<file path="config.mk">
export PLATFORM = asap7
export DESIGN_NAME = adc_spi_master
export DESIGN_NICKNAME = d
export VERILOG_FILES = /design/src/rtl/adc_spi_master.sv
export SDC_FILE = /design/constraint.sdc
export NUM_CORES = 1
export LEC_CHECK = 0
export BUFFER_PORTS_ARGS = -buffer_cell BUFx4_ASAP7_75t_R
export CORE_ASPECT_RATIO = 0.7
export CORE_MARGIN = 0.75
export CORE_UTILIZATION = 54
export CORNER = BC
export CTS_CLUSTER_SIZE = 24
export DETAILED_ROUTE_END_ITERATION = 12
export PLACE_DENSITY = 0.81
export SYNTH_ARGS = -nofsm -noshare
export SYNTH_HDL_FRONTEND = slang
export SYNTH_SLANG_ARGS = --single-unit
</file>
<file path="constraint.sdc">
# times in ps, capacitances in fF
create_clock -name clk -period 260 [get_ports clk]
set_input_delay 52 -clock clk [delete_from_list [all_inputs] [get_ports clk]]
set_output_delay 52 -clock clk [all_outputs]
set_load 5 [all_outputs]
</file>
<file path="src/rtl/adc_spi_master.sv">
`default_nettype none
// ============================================================================
// adc_spi_master : 24-bit SPI mode-0 frame engine (8-bit addr + 16-bit data)
//                  for the ADC configuration port; define ADC_SPI_3WIRE_EN to
//                  add spi_sdio_oe for a shared 3-wire SDIO pin.
// Revision 1.0
// ============================================================================
module adc_spi_master #(
   parameter int CLK_DIV  = 4,
   parameter int CS_SETUP = 2,
   parameter int CS_HOLD  = 2,
   parameter int GAP      = 4
) (
   input  logic        clk,
   input  logic        sys_rst_n,
   input  logic [7:0]  reg_addr,
   input  logic [15:0] wr_data,
   input  logic        start,
   output logic [15:0] rd_data,
   output logic        rd_valid,
   output logic        idle,
   output logic        spi_sclk,
   output logic        spi_mosi,
   output logic        spi_csn,
   input  logic        spi_miso
`ifdef ADC_SPI_3WIRE_EN
   ,
   output logic        spi_sdio_oe
`endif
);

   localparam int c_CNT_W = 16;
   localparam logic [c_CNT_W-1:0] c_ONE        = c_CNT_W'(1);
   localparam logic [c_CNT_W-1:0] c_SETUP_LAST = c_CNT_W'(CS_SETUP - 1);
   localparam logic [c_CNT_W-1:0] c_RISE_AT    = c_CNT_W'(CLK_DIV - 1);
   localparam logic [c_CNT_W-1:0] c_BIT_LAST   = c_CNT_W'(2 * CLK_DIV - 1);
   localparam logic [c_CNT_W-1:0] c_HOLD_LAST  = c_CNT_W'(CS_HOLD - 1);
   localparam logic [c_CNT_W-1:0] c_GAP_LAST   = c_CNT_W'(GAP - 1);
   localparam logic [4:0]         c_LAST_BIT   = 5'd23;
   localparam logic [4:0]         c_ADDR_LAST  = 5'd7;

   typedef enum logic [2:0] {
      S_IDLE  = 3'd0,
      S_SETUP = 3'd1,
      S_SHIFT = 3'd2,
      S_HOLD  = 3'd3,
      S_GAP   = 3'd4
   } state_t;

   state_t               r_state, w_state;
   logic [c_CNT_W-1:0]   r_cnt, w_cnt;
   logic [4:0]           r_bit, w_bit;
   // Holds the 23 bits still to be sent; the bit on the wire lives in r_mosi.
   logic [22:0]          r_shift, w_shift;
   logic                 r_rw, w_rw;
   logic [15:0]          r_cap, w_cap;
   logic [15:0]          r_rd_data, w_rd_data;
   logic                 r_rd_valid, w_rd_valid;
   logic                 r_idle, w_idle;
   logic                 r_sclk, w_sclk;
   logic                 r_mosi, w_mosi;
   logic                 r_csn, w_csn;
`ifdef ADC_SPI_3WIRE_EN
   logic                 r_oe, w_oe;
`endif

   always_ff @(posedge clk or negedge sys_rst_n) begin
      if (!sys_rst_n) begin
         r_state <= S_IDLE;
      end else begin
         r_state <= w_state;
      end
   end

   always_comb begin
      w_state    = r_state;
      w_cnt      = r_cnt + c_ONE;
      w_bit      = r_bit;
      w_shift    = r_shift;
      w_rw       = r_rw;
      w_cap      = r_cap;
      w_rd_data  = r_rd_data;
      w_rd_valid = 1'b0;
      w_idle     = r_idle;
      w_sclk     = r_sclk;
      w_mosi     = r_mosi;
      w_csn      = r_csn;
`ifdef ADC_SPI_3WIRE_EN
      w_oe       = r_oe;
`endif

      case (r_state)
         S_IDLE: begin
            w_cnt = '0;
            if (start) begin
               w_shift = {reg_addr[6:0], (reg_addr[7] ? wr_data : 16'h0000)};
               w_rw    = reg_addr[7];
               w_mosi  = reg_addr[7];
               w_idle  = 1'b0;
               w_csn   = 1'b0;
               w_sclk  = 1'b0;
               w_bit   = '0;
               w_state = S_SETUP;
`ifdef ADC_SPI_3WIRE_EN
               w_oe    = 1'b1;
`endif
            end
         end

         S_SETUP: begin
            if (r_cnt == c_SETUP_LAST) begin
               w_cnt   = '0;
               w_bit   = '0;
               w_state = S_SHIFT;
            end
         end

         S_SHIFT: begin
            if (r_cnt == c_RISE_AT) begin
               w_sclk = 1'b1;
               w_cap  = {r_cap[14:0], spi_miso};
            end
            if (r_cnt == c_BIT_LAST) begin
               // Falling edge: the only place MOSI is allowed to move.
               w_sclk  = 1'b0;
               w_cnt   = '0;
               w_mosi  = r_shift[22];
               w_shift = {r_shift[21:0], 1'b0};
`ifdef ADC_SPI_3WIRE_EN
               if ((r_bit == c_ADDR_LAST) && !r_rw) begin
                  w_oe = 1'b0;
               end
`endif
               if (r_bit == c_LAST_BIT) begin
                  w_state = S_HOLD;
               end else begin
                  w_bit = r_bit + 5'd1;
               end
            end
         end

         S_HOLD: begin
            if (r_cnt == c_HOLD_LAST) begin
               w_cnt   = '0;
               w_csn   = 1'b1;
               w_state = S_GAP;
`ifdef ADC_SPI_3WIRE_EN
               w_oe    = 1'b0;
`endif
               if (!r_rw) begin
                  w_rd_data  = r_cap;
                  w_rd_valid = 1'b1;
               end
            end
         end

         S_GAP: begin
            if (r_cnt == c_GAP_LAST) begin
               w_cnt   = '0;
               w_idle  = 1'b1;
               w_state = S_IDLE;
            end
         end

         default: begin
            w_cnt   = '0;
            w_idle  = 1'b1;
            w_csn   = 1'b1;
            w_sclk  = 1'b0;
            w_state = S_IDLE;
`ifdef ADC_SPI_3WIRE_EN
            w_oe    = 1'b0;
`endif
         end
      endcase
   end

   always_ff @(posedge clk or negedge sys_rst_n) begin
      if (!sys_rst_n) begin
         r_cnt      <= '0;
         r_bit      <= '0;
         r_shift    <= '0;
         r_rw       <= 1'b0;
         r_cap      <= '0;
         r_rd_data  <= '0;
         r_rd_valid <= 1'b0;
         r_idle     <= 1'b1;
         r_sclk     <= 1'b0;
         r_mosi     <= 1'b0;
         r_csn      <= 1'b1;
`ifdef ADC_SPI_3WIRE_EN
         r_oe       <= 1'b0;
`endif
      end else begin
         r_cnt      <= w_cnt;
         r_bit      <= w_bit;
         r_shift    <= w_shift;
         r_rw       <= w_rw;
         r_cap      <= w_cap;
         r_rd_data  <= w_rd_data;
         r_rd_valid <= w_rd_valid;
         r_idle     <= w_idle;
         r_sclk     <= w_sclk;
         r_mosi     <= w_mosi;
         r_csn      <= w_csn;
`ifdef ADC_SPI_3WIRE_EN
         r_oe       <= w_oe;
`endif
      end
   end

   assign rd_data  = r_rd_data;
   assign rd_valid = r_rd_valid;
   assign idle     = r_idle;
   assign spi_sclk = r_sclk;
   assign spi_mosi = r_mosi;
   assign spi_csn  = r_csn;
`ifdef ADC_SPI_3WIRE_EN
   assign spi_sdio_oe = r_oe;
`endif

endmodule
`default_nettype wire

</file>
### Word level (Yosys, flattened, before mapping)

Cells that the tools add are included.

| word-level totals | value |
|---|---|
| memories | 0 |
| logic and storage cells | 83 |
| register bits after elaboration | 85 |
| bits in latches | 0 |
| memory bits (read-only) | 0 |
| memory bits (writable) | 0 |
| input port bits | 28 |

| operators by class | value |
|---|---|
| div/mod/pow operators | 0 |
| multiplexer cells | 33 |
| multipliers | 0 |
| reductions and logical operators | 16 |
| shift-type cells | 0 |
| equality and inequality tests | 16 |
| bitwise operators | 4 |
| $lt $le $gt $ge | 0 |
| $add $sub $neg | 2 |

Operators with widths:

| kind | count |
|---|---|
| $mux 16 | 4 |
| $pmux 16 s3 | 1 |
| $mux 23 | 2 |
| $pmux 23 s2 | 1 |
| $mux 5 | 4 |
| $mux 3 | 6 |
| $add 16x1->16 const B | 1 |
| $eq 16x1->1 const B | 1 |
| $eq 16x2->1 const B | 1 |
| $eq 16x3->1 const B | 1 |
| $pmux 3 s5 | 1 |
| $pmux 5 s3 | 1 |
| $reduce_and 3->1 | 5 |
| $ne 2x2->1 const B | 7 |
| $mux 1 | 9 |
| $pmux 1 s3 | 3 |
| $reduce_or 3->1 | 3 |
| $eq 3x2->1 const B | 2 |
| $reduce_and 6->1 | 1 |
| $add 5x1->5 const B | 1 |
| $eq 5x5->1 const B | 1 |
| $reduce_and 5->1 | 1 |
| $not 1->1 | 4 |
| $reduce_and 2->1 | 2 |
| 8 further kinds | 8 |

### Depth between registers and ports, before layout

Gate-level depths: netlist (run 1).

| logic depth | value |
|---|---|
| word-level depth | 4 |
| depth in mapped cells | 9 |

### Worst setup path after synthesis (run 1)

OpenSTA, ideal clock, no wires.

| timing | value |
|---|---|
| kind | reg2reg |
| start | register r_cnt[2] |
| end | register r_cnt[15] |
| path slack | 1.3 ps |
| library setup time | 14.6 ps |
| required time | 245.4 ps |
| cell stages (with the launch flop) | 7 |
| arrival | 244.2 ps |
| path buffers | 0 |
| cells stage by stage | DFFASRHQNx1 -> OR5x1 -> OR5x1 -> OR4x1 -> OR3x1 -> XOR2x2 -> AND2x4 |

| between the ends | value |
|---|---|
| word-level cells in the longest chain between the ends | 3 |
| elaborated cells between the ends (all ways) | 8 |

RTL lines:

| element | line | text |
|---|---|---|
| from (decl) | 51 | `logic [c_CNT_W-1:0] r_cnt, w_cnt;` |
| from (signal assigned) | 195 | `r_cnt <= w_cnt;` |
| $add 16x1->16 (tied with other cells) | 77 | `w_cnt = r_cnt + c_ONE;` |
| $mux 16, on equally long branches | - |  |
| $pmux 16 s3 (*) | 92 | `case (r_state)` |
| net w_cnt[15] | 51 |  |

The timed path passes the listed nets; every way through them passes the cells marked *.
A chain may end at the register's enable or synchronous reset.

### Final worst setup path (run 1)

| timing | value |
|---|---|
| start | register r_cnt[3] |
| end | register r_cnt[15] |

Same word-level chain as after synthesis.

==> out/qor.csv, run 1 <==
metric;value;unit
Reg2Reg Depth;6;
switch share;29.2;%
min Tclk post-route;249;ps
combinational group share of total power;5.8;%
Pwr Total;0.000693;W
CP startpoint kind;flop;
clock power share;47.2;%
clock buffer depth;2;
RSZ-0062 raised after global routing;false;
CTS Sinks;85;
share of layout cells above drive strength 1;27.7;%
Initial Util;54.9;%
crit-path max FO;5;
Mapped Area;63.2;µm²
die area;152;µm²
Fin Setup TNS;0;ps
Max Cap Viol;0;
vias in the first global route;3954;
DR vias;4213;
M3 routed WL;494;µm
Wirelength per Cell;1.60;µm
Psw;0.000202;W
synthesis-stage register bit count;85;
Peak VDD IR;2.81;mV
Port Buffers;48;
first-pass GRT wire length;1.75;mm
xor/xnor share of the synthesized area;0.762;%
largest net degree at the start of global routing;50;
WS Path Type;flop to flop;
CTS clk-pin slew, worst paths;19;ps
CTS resizes;0;
final worst-path cycle share;95.7;%
Lkg Pwr;43.3;nW
gp weighted congestion;0.558;
post-synthesis compound-gate area fraction;18.0;%
M4 wire length;87;µm
WL final;1.02;mm
Final setup viols;0;
DR iter-0 viols;98;
sequential share of the synthesized area;51.0;%
DP HPWL;726;µm
GRT overflow;0;
Std-Cell Rows;33;
n_diodes;0;
# H-tree levels;3;
post-synthesis average cell area;0.144;µm²
vias per cell;6.59;
Hold/Removal Path Class;input port to asynchronous set/reset pin;
Core Area;115;µm²
Final nets;596;
die height;10.5;µm
width of the die;14.4;µm
CP endpoint kind;flop;
Post-route DRC;0;
Clock Skew;3.86;ps
number of CTS-inserted buffers;9;
combinational family with the most area after synthesis;simple AND/OR/NAND/NOR gates;
CTS tree;done;
1st-pass router iterations;3;
Slew @ Worst Pin;113;ps
Post-CTS Setup Repair Bufs;0;
RR Startpoint;r_cnt[3];
Power Density;9260;nW/µm²
ANT nets after route;0;
M2 wire length;404;µm
Synth Flop Type;DFFASRHQNx1;
Area Growth Syn to Fin;18.5;%
Arrival @ worst endpoint;285;ps
R2R Setup Slk;11;ps
Clk Tree Root Cell;BUFx4;
filler instances;616;
Data required, critical path;297;ps
Ys Warns;1;
Int Power;0.000490;W
Rel. slew slack;64.8;%
Seq pwr share;47.0;%
Post-synth ARST share;100;%
Slew Limit Fails;0;
post-synthesis simple-gate area fraction;23.7;%
gr usage total;8.71;%
Post-Synthesis Cells;439;
status;finished clean;
R2R Path End;r_cnt[15];
Hold Fails Final Rpt;0;
# hold bufs at CTS;0;
adder-cell share of the synthesized area;0;%
count of cell types in the netlist;26;
# IOs;49;
FMAX;4.02;GHz
Clk Latency, worst-skew pair;49;ps
## logic make-up after synthesis
logic type                count (synthesis)
DFF                                      85
AOI/OAI and AO/OA                       110
and+or+nand+nor                         166
other                                     1
buffers and inverters                    74
xor gates and xnor gates                  3
## stage by stage
stage / cells / setup WS, ps / area, µm² / hold WS [ps] / util [%]
after global placement: 623 / 16.1 / 73.0 / 40.8 / 63.5
after global routing: 639 / 7.21 / 74.8 / 16.4 / 65.1
final: 639 / 11.3 / 74.8 / 14.1 / 65.1
after floorplan: 523 / 1.28 / 66.8 / 26.2 / -
after CTS: 639 / 9.23 / 74.8 / 18.0 / 65.1
after detailed placement: 623 / 11.0 / 73.0 / 41.2 / 63.5
## per-layer routing
layer	track usage (%)	part of all wire, %
M5	2.48	3.3
M7	0	0
M2	21.2	40
M3	16.6	48
M6	0	0
M4	2.75	8.5
## critical path: stages (launching register included)
cell and delay [ps]:
DFFASRHQNx1 53, OR5x1 37, OR5x1 42, OR4x1 37
OR3x1 27, XOR2x2 26, AND2x4 13
## state kept, by name (all words and copies together) (netlist names), 3 cells and up
signal   count
r_bit        5
rd_data     16
r_state      3
r_shift     23
r_cap       16
r_cnt       16
## Yosys cell counts (all sizes together) (8+ instances only)
cell type | instances | area (µm²)
AND2 | 23 | 2.07
OA21 | 43 | 4.39
NAND2 | 53 | 4.64
AND3 | 32 | 2.80
OR3 | 8 | 0.700
INV | 47 | 2.06
OAI21 | 9 | 1.05
AOI21 | 19 | 2.22
DFFASRHQN | 85 | 32.2
NOR2 | 20 | 1.75
BUF | 27 | 2.01
OR2 | 11 | 0.962
AO21 | 34 | 2.97
AND4 | 12 | 1.22
## layout make-up
type                       count  area, µm²  area share (%)
sequential                    85       32.2            43.1
clock buffer                  12       1.50            2.01
timing repair buffer          61       6.21            8.30
tap                           66       1.92            2.57
inverter                      47       2.06            2.75
clock inverter                 4      0.350           0.468
multi-input combinational    279       26.9            35.9
tie                           85       3.72            4.97
## power by group through the flow
stage                     logic (W)  clock network, W  registers, W
after CTS                 0.0000399          0.000330      0.000326
after global placement    0.0000396                 0      0.000336
after floorplan           0.0000147                 0      0.000336
after detailed placement  0.0000399                 0      0.000336
final                     0.0000402          0.000327      0.000326
after global routing      0.0000430          0.000342      0.000326
## placed cells by master, fill, tap and decap left out, types with 7 or more instances in the layout
master | netlist | layout
OR3x1 | 8 | 7
NAND2x1 | 53 | 53
AOI21x1 | 19 | 19
INVx1 | 47 | 47
OR2x2 | 11 | 11
AND3x1 | 32 | 32
AND2x2 | 22 | 22
AO21x1 | 34 | 34
NOR2x1 | 20 | 20
BUFx4 | 0 | 57
OA21x2 | 43 | 43
DFFASRHQNx1 | 85 | 85
OAI21x1 | 9 | 9
BUFx3 | 0 | 10
AND4x1 | 12 | 12
TIEHIx1 | 1 | 85
## worst max-delay path by stage
stage              from         to  slack [ps]
2_1_floorplan  r_cnt[2]  r_cnt[15]           1
3_3_place_gp   r_cnt[3]  r_cnt[15]          16
3_5_place_dp   r_cnt[5]   r_cnt[8]          11
4_1_cts        r_cnt[5]   r_cnt[8]           9
5_1_grt        r_cnt[3]  r_cnt[15]           7
6_report       r_cnt[3]  r_cnt[15]          11
(Power assumes the default switching activity.)
==> inputs of run 2 (changes only) <==
Settings changed: PLACE_DENSITY 0.81 to 0.78.
==> run 2 against run 1 <==
Cell count up 0.78%; sequential cell count unchanged; power up 0.88%; largest power group unchanged; setup slack better by 6.0 ps; clock power up 2%; final area up 0.45%; non-clock buffer count up 5; die area unchanged; combinational power about the same.
==> out/qor.csv, run 2 (synthesis gave the netlist of run 1 again) <==
metric;value;unit;change
commonest cells after routing, fill and taps aside;DFFASRHQNx1, TIEHIx1, BUFx4;;unchanged
Port Buffers;48;;unchanged
Hold Fails Final Rpt;0;;unchanged
Wirelength per Cell;1.65;µm;was 1.60 µm
DP HPWL;748;µm;was 726 µm
Slew Limit Fails;0;;unchanged
FMAX;4.12;GHz;was 4.02 GHz
CP endpoint kind;flop;;unchanged
CTS Sinks;85;;unchanged
Post-route DRC;0;;unchanged
WS Path Type;flop to flop;;unchanged
Clk Latency, worst-skew pair;48;ps;was 49 ps
ANT nets after route;0;;unchanged
Core Area;115;µm²;unchanged
die area;152;µm²;unchanged
GRT overflow;0;;unchanged
switch share;27.9;%;was 29.2%
Post-CTS Setup Repair Bufs;0;;unchanged
post-layout instance area;75.2;µm²;was 74.8 µm²
Lkg Pwr;43.8;nW;was 43.3 nW
Final setup viols;0;;unchanged
crit-path max FO;5;;unchanged
Psw;0.000195;W;was 0.000202 W
Rel. slew slack;61.6;%;was 64.8%
Initial Util;54.9;%;unchanged
DR iter-0 viols;105;;was 98
Peak VDD IR;3.32;mV;was 2.81 mV
final worst-path cycle share;93.3;%;was 95.7%
final core occ;65.4;%;was 65.1%
Final nets;601;;was 596
Data required, critical path;296;ps;was 297 ps
Fin Setup TNS;0;ps;unchanged
DR vias;4290;;was 4,213
status;finished clean;;unchanged
min Tclk post-route;243;ps;was 249 ps
Int Power;0.000503;W;was 0.000490 W
CTS clk-pin slew, worst paths;19;ps;about the same
largest net degree at the start of global routing;56;;was 50
Area Growth Syn to Fin;19.0;%;was 18.5%
Max Cap Viol;0;;unchanged
number of CTS-inserted buffers;9;;unchanged
share of layout cells above drive strength 1;28.4;%;was 27.7%
CTS tree;done;;unchanged
gr usage total;8.95;%;was 8.71%
die height;10.5;µm;unchanged
Power Density;9300;nW/µm²;was 9260 nW/µm²
# IOs;49;;unchanged
Seq pwr share;46.6;%;was 47.0%
Hold/Removal Path Class;input port to asynchronous set/reset pin;;unchanged
Reg with most FFs;r_shift;;unchanged
Clock Skew;3.22;ps;was 3.86 ps
first-pass GRT wire length;1.79;mm;was 1.75 mm
Arrival @ worst endpoint;278;ps;was 285 ps
clock power share;47.6;%;was 47.2%
Slew @ Worst Pin;123;ps;was 113 ps
max FFs per register;23;;unchanged
clock buffer depth;2;;unchanged
Reg2Reg Depth;6;;unchanged
# H-tree levels;3;;unchanged
n_diodes;0;;unchanged
Clk Tree Root Cell;BUFx4;;unchanged
gp weighted congestion;0.562;;was 0.558
1st-pass router iterations;4;;was 3
Post-Place Cell Area;73.3;µm²;was 73.0 µm²
width of the die;14.4;µm;unchanged
vias per cell;6.66;;was 6.59
vias in the first global route;3960;;was 3,954
Std-Cell Rows;33;;unchanged
combinational group share of total power;5.8;%;about the same
WL final;1.06;mm;was 1.02 mm
# hold bufs at CTS;0;;unchanged
RSZ-0062 raised after global routing;false;;unchanged
CP startpoint kind;flop;;unchanged
[run 2: timing repair]
item / 4_1_cts / 5_1_grt
hold endpoints to repair: 0 / 0
setup endpoints to repair: 0 / 2
gates resized for setup: 0 / 1
[run 2: through the flow]
stage	power, W	hold slack (ps)	setup slack, ps	std cells
final	0.000699	15.8	17.3	644
after global routing	0.000719	19.3	12.8	644
after CTS	0.000703	20.4	7.66	644
after detailed placement	0.000376	39.1	12.1	628
after global placement	0.000376	38.8	16.2	628
after floorplan	0.000350	26.2	1.28	523
[run 2: cell type report]
cell class	instances	area, µm²
Timing Repair Buffer	66	6.53
Clock inverter	2	0.160
Multi-Input combinational cell	279	26.9
Sequential cell	85	32.2
Tap cell	66	1.92
Inverter	47	2.06
Clock buffer	14	1.71
Fill cell	617	39.8
Tie cell	85	3.72
[run 2: critical path: stages (launching register included)]
cell         delay [ps]
DFFASRHQNx1          53
OR5x1                38
OR5x1                37
OR4x1                36
OR3x1                26
XOR2x2               26
AND2x4               13
[run 2: power groups by stage]
stage / Combinational [W] / Clock (W) / Sequential [W]
after floorplan: 0.0000147 / 0 / 0.000336
after global routing: 0.0000429 / 0.000350 / 0.000326
after CTS: 0.0000399 / 0.000337 / 0.000326
after global placement: 0.0000399 / 0 / 0.000336
after detailed placement: 0.0000399 / 0 / 0.000336
final: 0.0000403 / 0.000333 / 0.000326
[run 2: final timing paths]
| kind | startpoint | to | slack [ps] |
|---|---|---|---|
| max | r_cnt[3] | r_cnt[15] | 17 |
| min | sys_rst_n | r_cnt[8] | 16 |
| max reg2reg | r_cnt[3] | r_cnt[15] | 17 |
| min reg2reg | idle | idle | 39 |
| max in group asynchronous | sys_rst_n | r_shift[6] | 162 |
| min in group clk | spi_miso | r_cap[0] | 22 |
[run 2: layer usage]
metal / wire length (µm) / global-route usage (%) / vias up
M1: - / - / 1625
M2: 424 / 21.5 / 2367
M3: 510 / 17.1 / 247
M4: 94 / 2.93 / 48
M5: 33 / 2.65 / 3
M6: 1 / 0 / 0
M7: 0 / 0 / -
==> inputs of run 3 (changes only) <==
Settings changed: PLACE_DENSITY 0.78 to 0.75.
==> run 3 against run 2 <==
Via count fell by 0.21%; sequential share of layout area rose by 0.067 points; cell count fell by 0.31%; setup slack got worse by 9.6 ps; global-route usage fell by 0.25 points; clock power barely moved; critical path depth did not move; sequential power barely moved; clock skew fell by 0.33 ps.
==> out/qor.csv, run 3 (synthesis gave the netlist of run 1 again) <==
metric;value;unit;change
status;finished clean;;unchanged
Lkg Pwr;43.6;nW;was 43.8 nW
Fin Setup TNS;0;ps;unchanged
Final nets;599;;was 601
Hold Fails Final Rpt;0;;unchanged
RSZ-0062 raised after global routing;false;;unchanged
FMAX;3.96;GHz;was 4.12 GHz
CP startpoint kind;flop;;unchanged
Slew Limit Fails;0;;unchanged
Reg2Reg Depth;6;;unchanged
# IOs;49;;unchanged
vias per cell;6.67;;was 6.66
Reg with most FFs;r_shift;;unchanged
Core Area;115;µm²;unchanged
R2R Path End;r_cnt[15];;unchanged
Rel. slew slack;70.0;%;was 61.6%
Hold/Removal Path Class;input port to asynchronous set/reset pin;;unchanged
Slew @ Worst Pin;95.9;ps;was 123 ps
Std-Cell Rows;33;;unchanged
gp weighted congestion;0.591;;was 0.562
Post-route DRC;0;;unchanged
# hold bufs at CTS;0;;unchanged
Area Growth Syn to Fin;18.8;%;was 19.0%
number of CTS-inserted buffers;9;;unchanged
Peak VDD IR;3.80;mV;was 3.32 mV
final worst-path cycle share;97.0;%;was 93.3%
gr usage total;8.70;%;was 8.95%
share of layout cells above drive strength 1;28.1;%;was 28.4%
vias in the first global route;3898;;was 3,960
min Tclk post-route;252;ps;was 243 ps
WL final;1.04;mm;was 1.06 mm
Final setup viols;0;;unchanged
CP peak stage delay;54;ps;was 53 ps
clock buffer depth;2;;unchanged
Post-Place Cell Area;73.2;µm²;was 73.3 µm²
commonest cells after routing, fill and taps aside;DFFASRHQNx1, TIEHIx1, BUFx4;;unchanged
Data required, critical path;294;ps;was 296 ps
crit-path max FO;5;;unchanged
CTS clk-pin slew, worst paths;19;ps;about the same
R2R Setup Slk;8;ps;was 17 ps
post-layout instance area;75.1;µm²;was 75.2 µm²
ANT nets after route;0;;unchanged
CTS tree;done;;unchanged
Arrival @ worst endpoint;286;ps;was 278 ps
CTS Sinks;85;;unchanged
max FFs per register;23;;unchanged
worst path cell trace;OR5x1, OR5x1, OR4x1, OR3x1, XOR2x2, AND2x4;;unchanged
filler instances;652;;was 617
DR iter-0 viols;106;;was 105
RR Startpoint;r_cnt[3];;unchanged
width of the die;14.4;µm;unchanged
most used cell, CP;OR5x1;;unchanged
CP endpoint kind;flop;;unchanged
DP HPWL;745;µm;was 748 µm
Max Cap Viol;0;;unchanged
WS Path Type;flop to flop;;unchanged
Post-CTS Setup Repair Bufs;0;;unchanged
die height;10.5;µm;unchanged
Power Density;9300;nW/µm²;about the same
n_diodes;0;;unchanged
Wirelength per Cell;1.62;µm;was 1.65 µm
slowest cell on the critical path;DFFASRHQNx1;;unchanged
DR vias;4281;;was 4,290
die area;152;µm²;unchanged
# H-tree levels;3;;unchanged
GRT overflow;0;;unchanged
Initial Util;54.9;%;unchanged
Clock Skew;2.88;ps;was 3.22 ps
largest net degree at the start of global routing;49;;was 56
first-pass GRT wire length;1.73;mm;was 1.79 mm
Clk Tree Root Cell;BUFx4;;unchanged
1st-pass router iterations;4;;unchanged
Port Buffers;48;;unchanged
Clk Latency, worst-skew pair;47;ps;was 48 ps
CTS resizes;0;;unchanged
run 3: metal layers:
layer	up-vias	GRT usage, %	wire length [µm]
M5	0	2.18	27
M6	0	0	0
M2	2408	21.4	430
M3	210	16.4	489
M4	42	3.06	91
M7	-	0	0
M1	1621	-	-
run 3: final cells by class:
class,instances,area (µm²),area share [%]
flip-flops and latches,85,32.2,42.9
multi-input cells,279,26.9,35.8
repair buffers,64,6.42,8.55
tie cells,85,3.72,4.95
inverters,47,2.06,2.74
well taps,66,1.92,2.56
clock buffers,14,1.71,2.27
clock inverters,2,0.160,0.214
run 3: worst max-delay path, delay by kind of cell (launching register included):
family / cells / cell delay (ps)
flip-flops: 1 / 54
AND/OR/NAND/NOR: 5 / 158
XOR/XNOR: 1 / 26
run 3: worst max path at each step:
stage	from	to	slack [ps]	cells after the start
4_1_cts	r_cnt[3]	r_cnt[15]	9	6
2_1_floorplan	r_cnt[2]	r_cnt[15]	1	6
3_5_place_dp	r_cnt[3]	r_cnt[11]	12	5
6_report	r_cnt[3]	r_cnt[15]	8	6
3_3_place_gp	r_cnt[3]	r_cnt[15]	16	6
5_1_grt	r_cnt[3]	r_cnt[15]	4	6
run 3: power by group:
part	switching (W)	internal [W]
sequential	0.00000222	0.000324
clock	0.000166	0.000166
combinational	0.0000258	0.0000143
total	0.000194	0.000504
run 3: through the flow:
step                setup slack [ps]  total power, W  util, %  cells  hold slack (ps)
floorplan                       1.28        0.000350        -    523             26.2
global placement                16.5        0.000376     63.6    626             40.5
detailed placement              12.0        0.000376     63.6    626             39.7
CTS                             9.17        0.000702     65.3    642             13.7
global route                    4.35        0.000717     65.3    642             11.1
finish                          7.74        0.000698     65.3    642             11.0
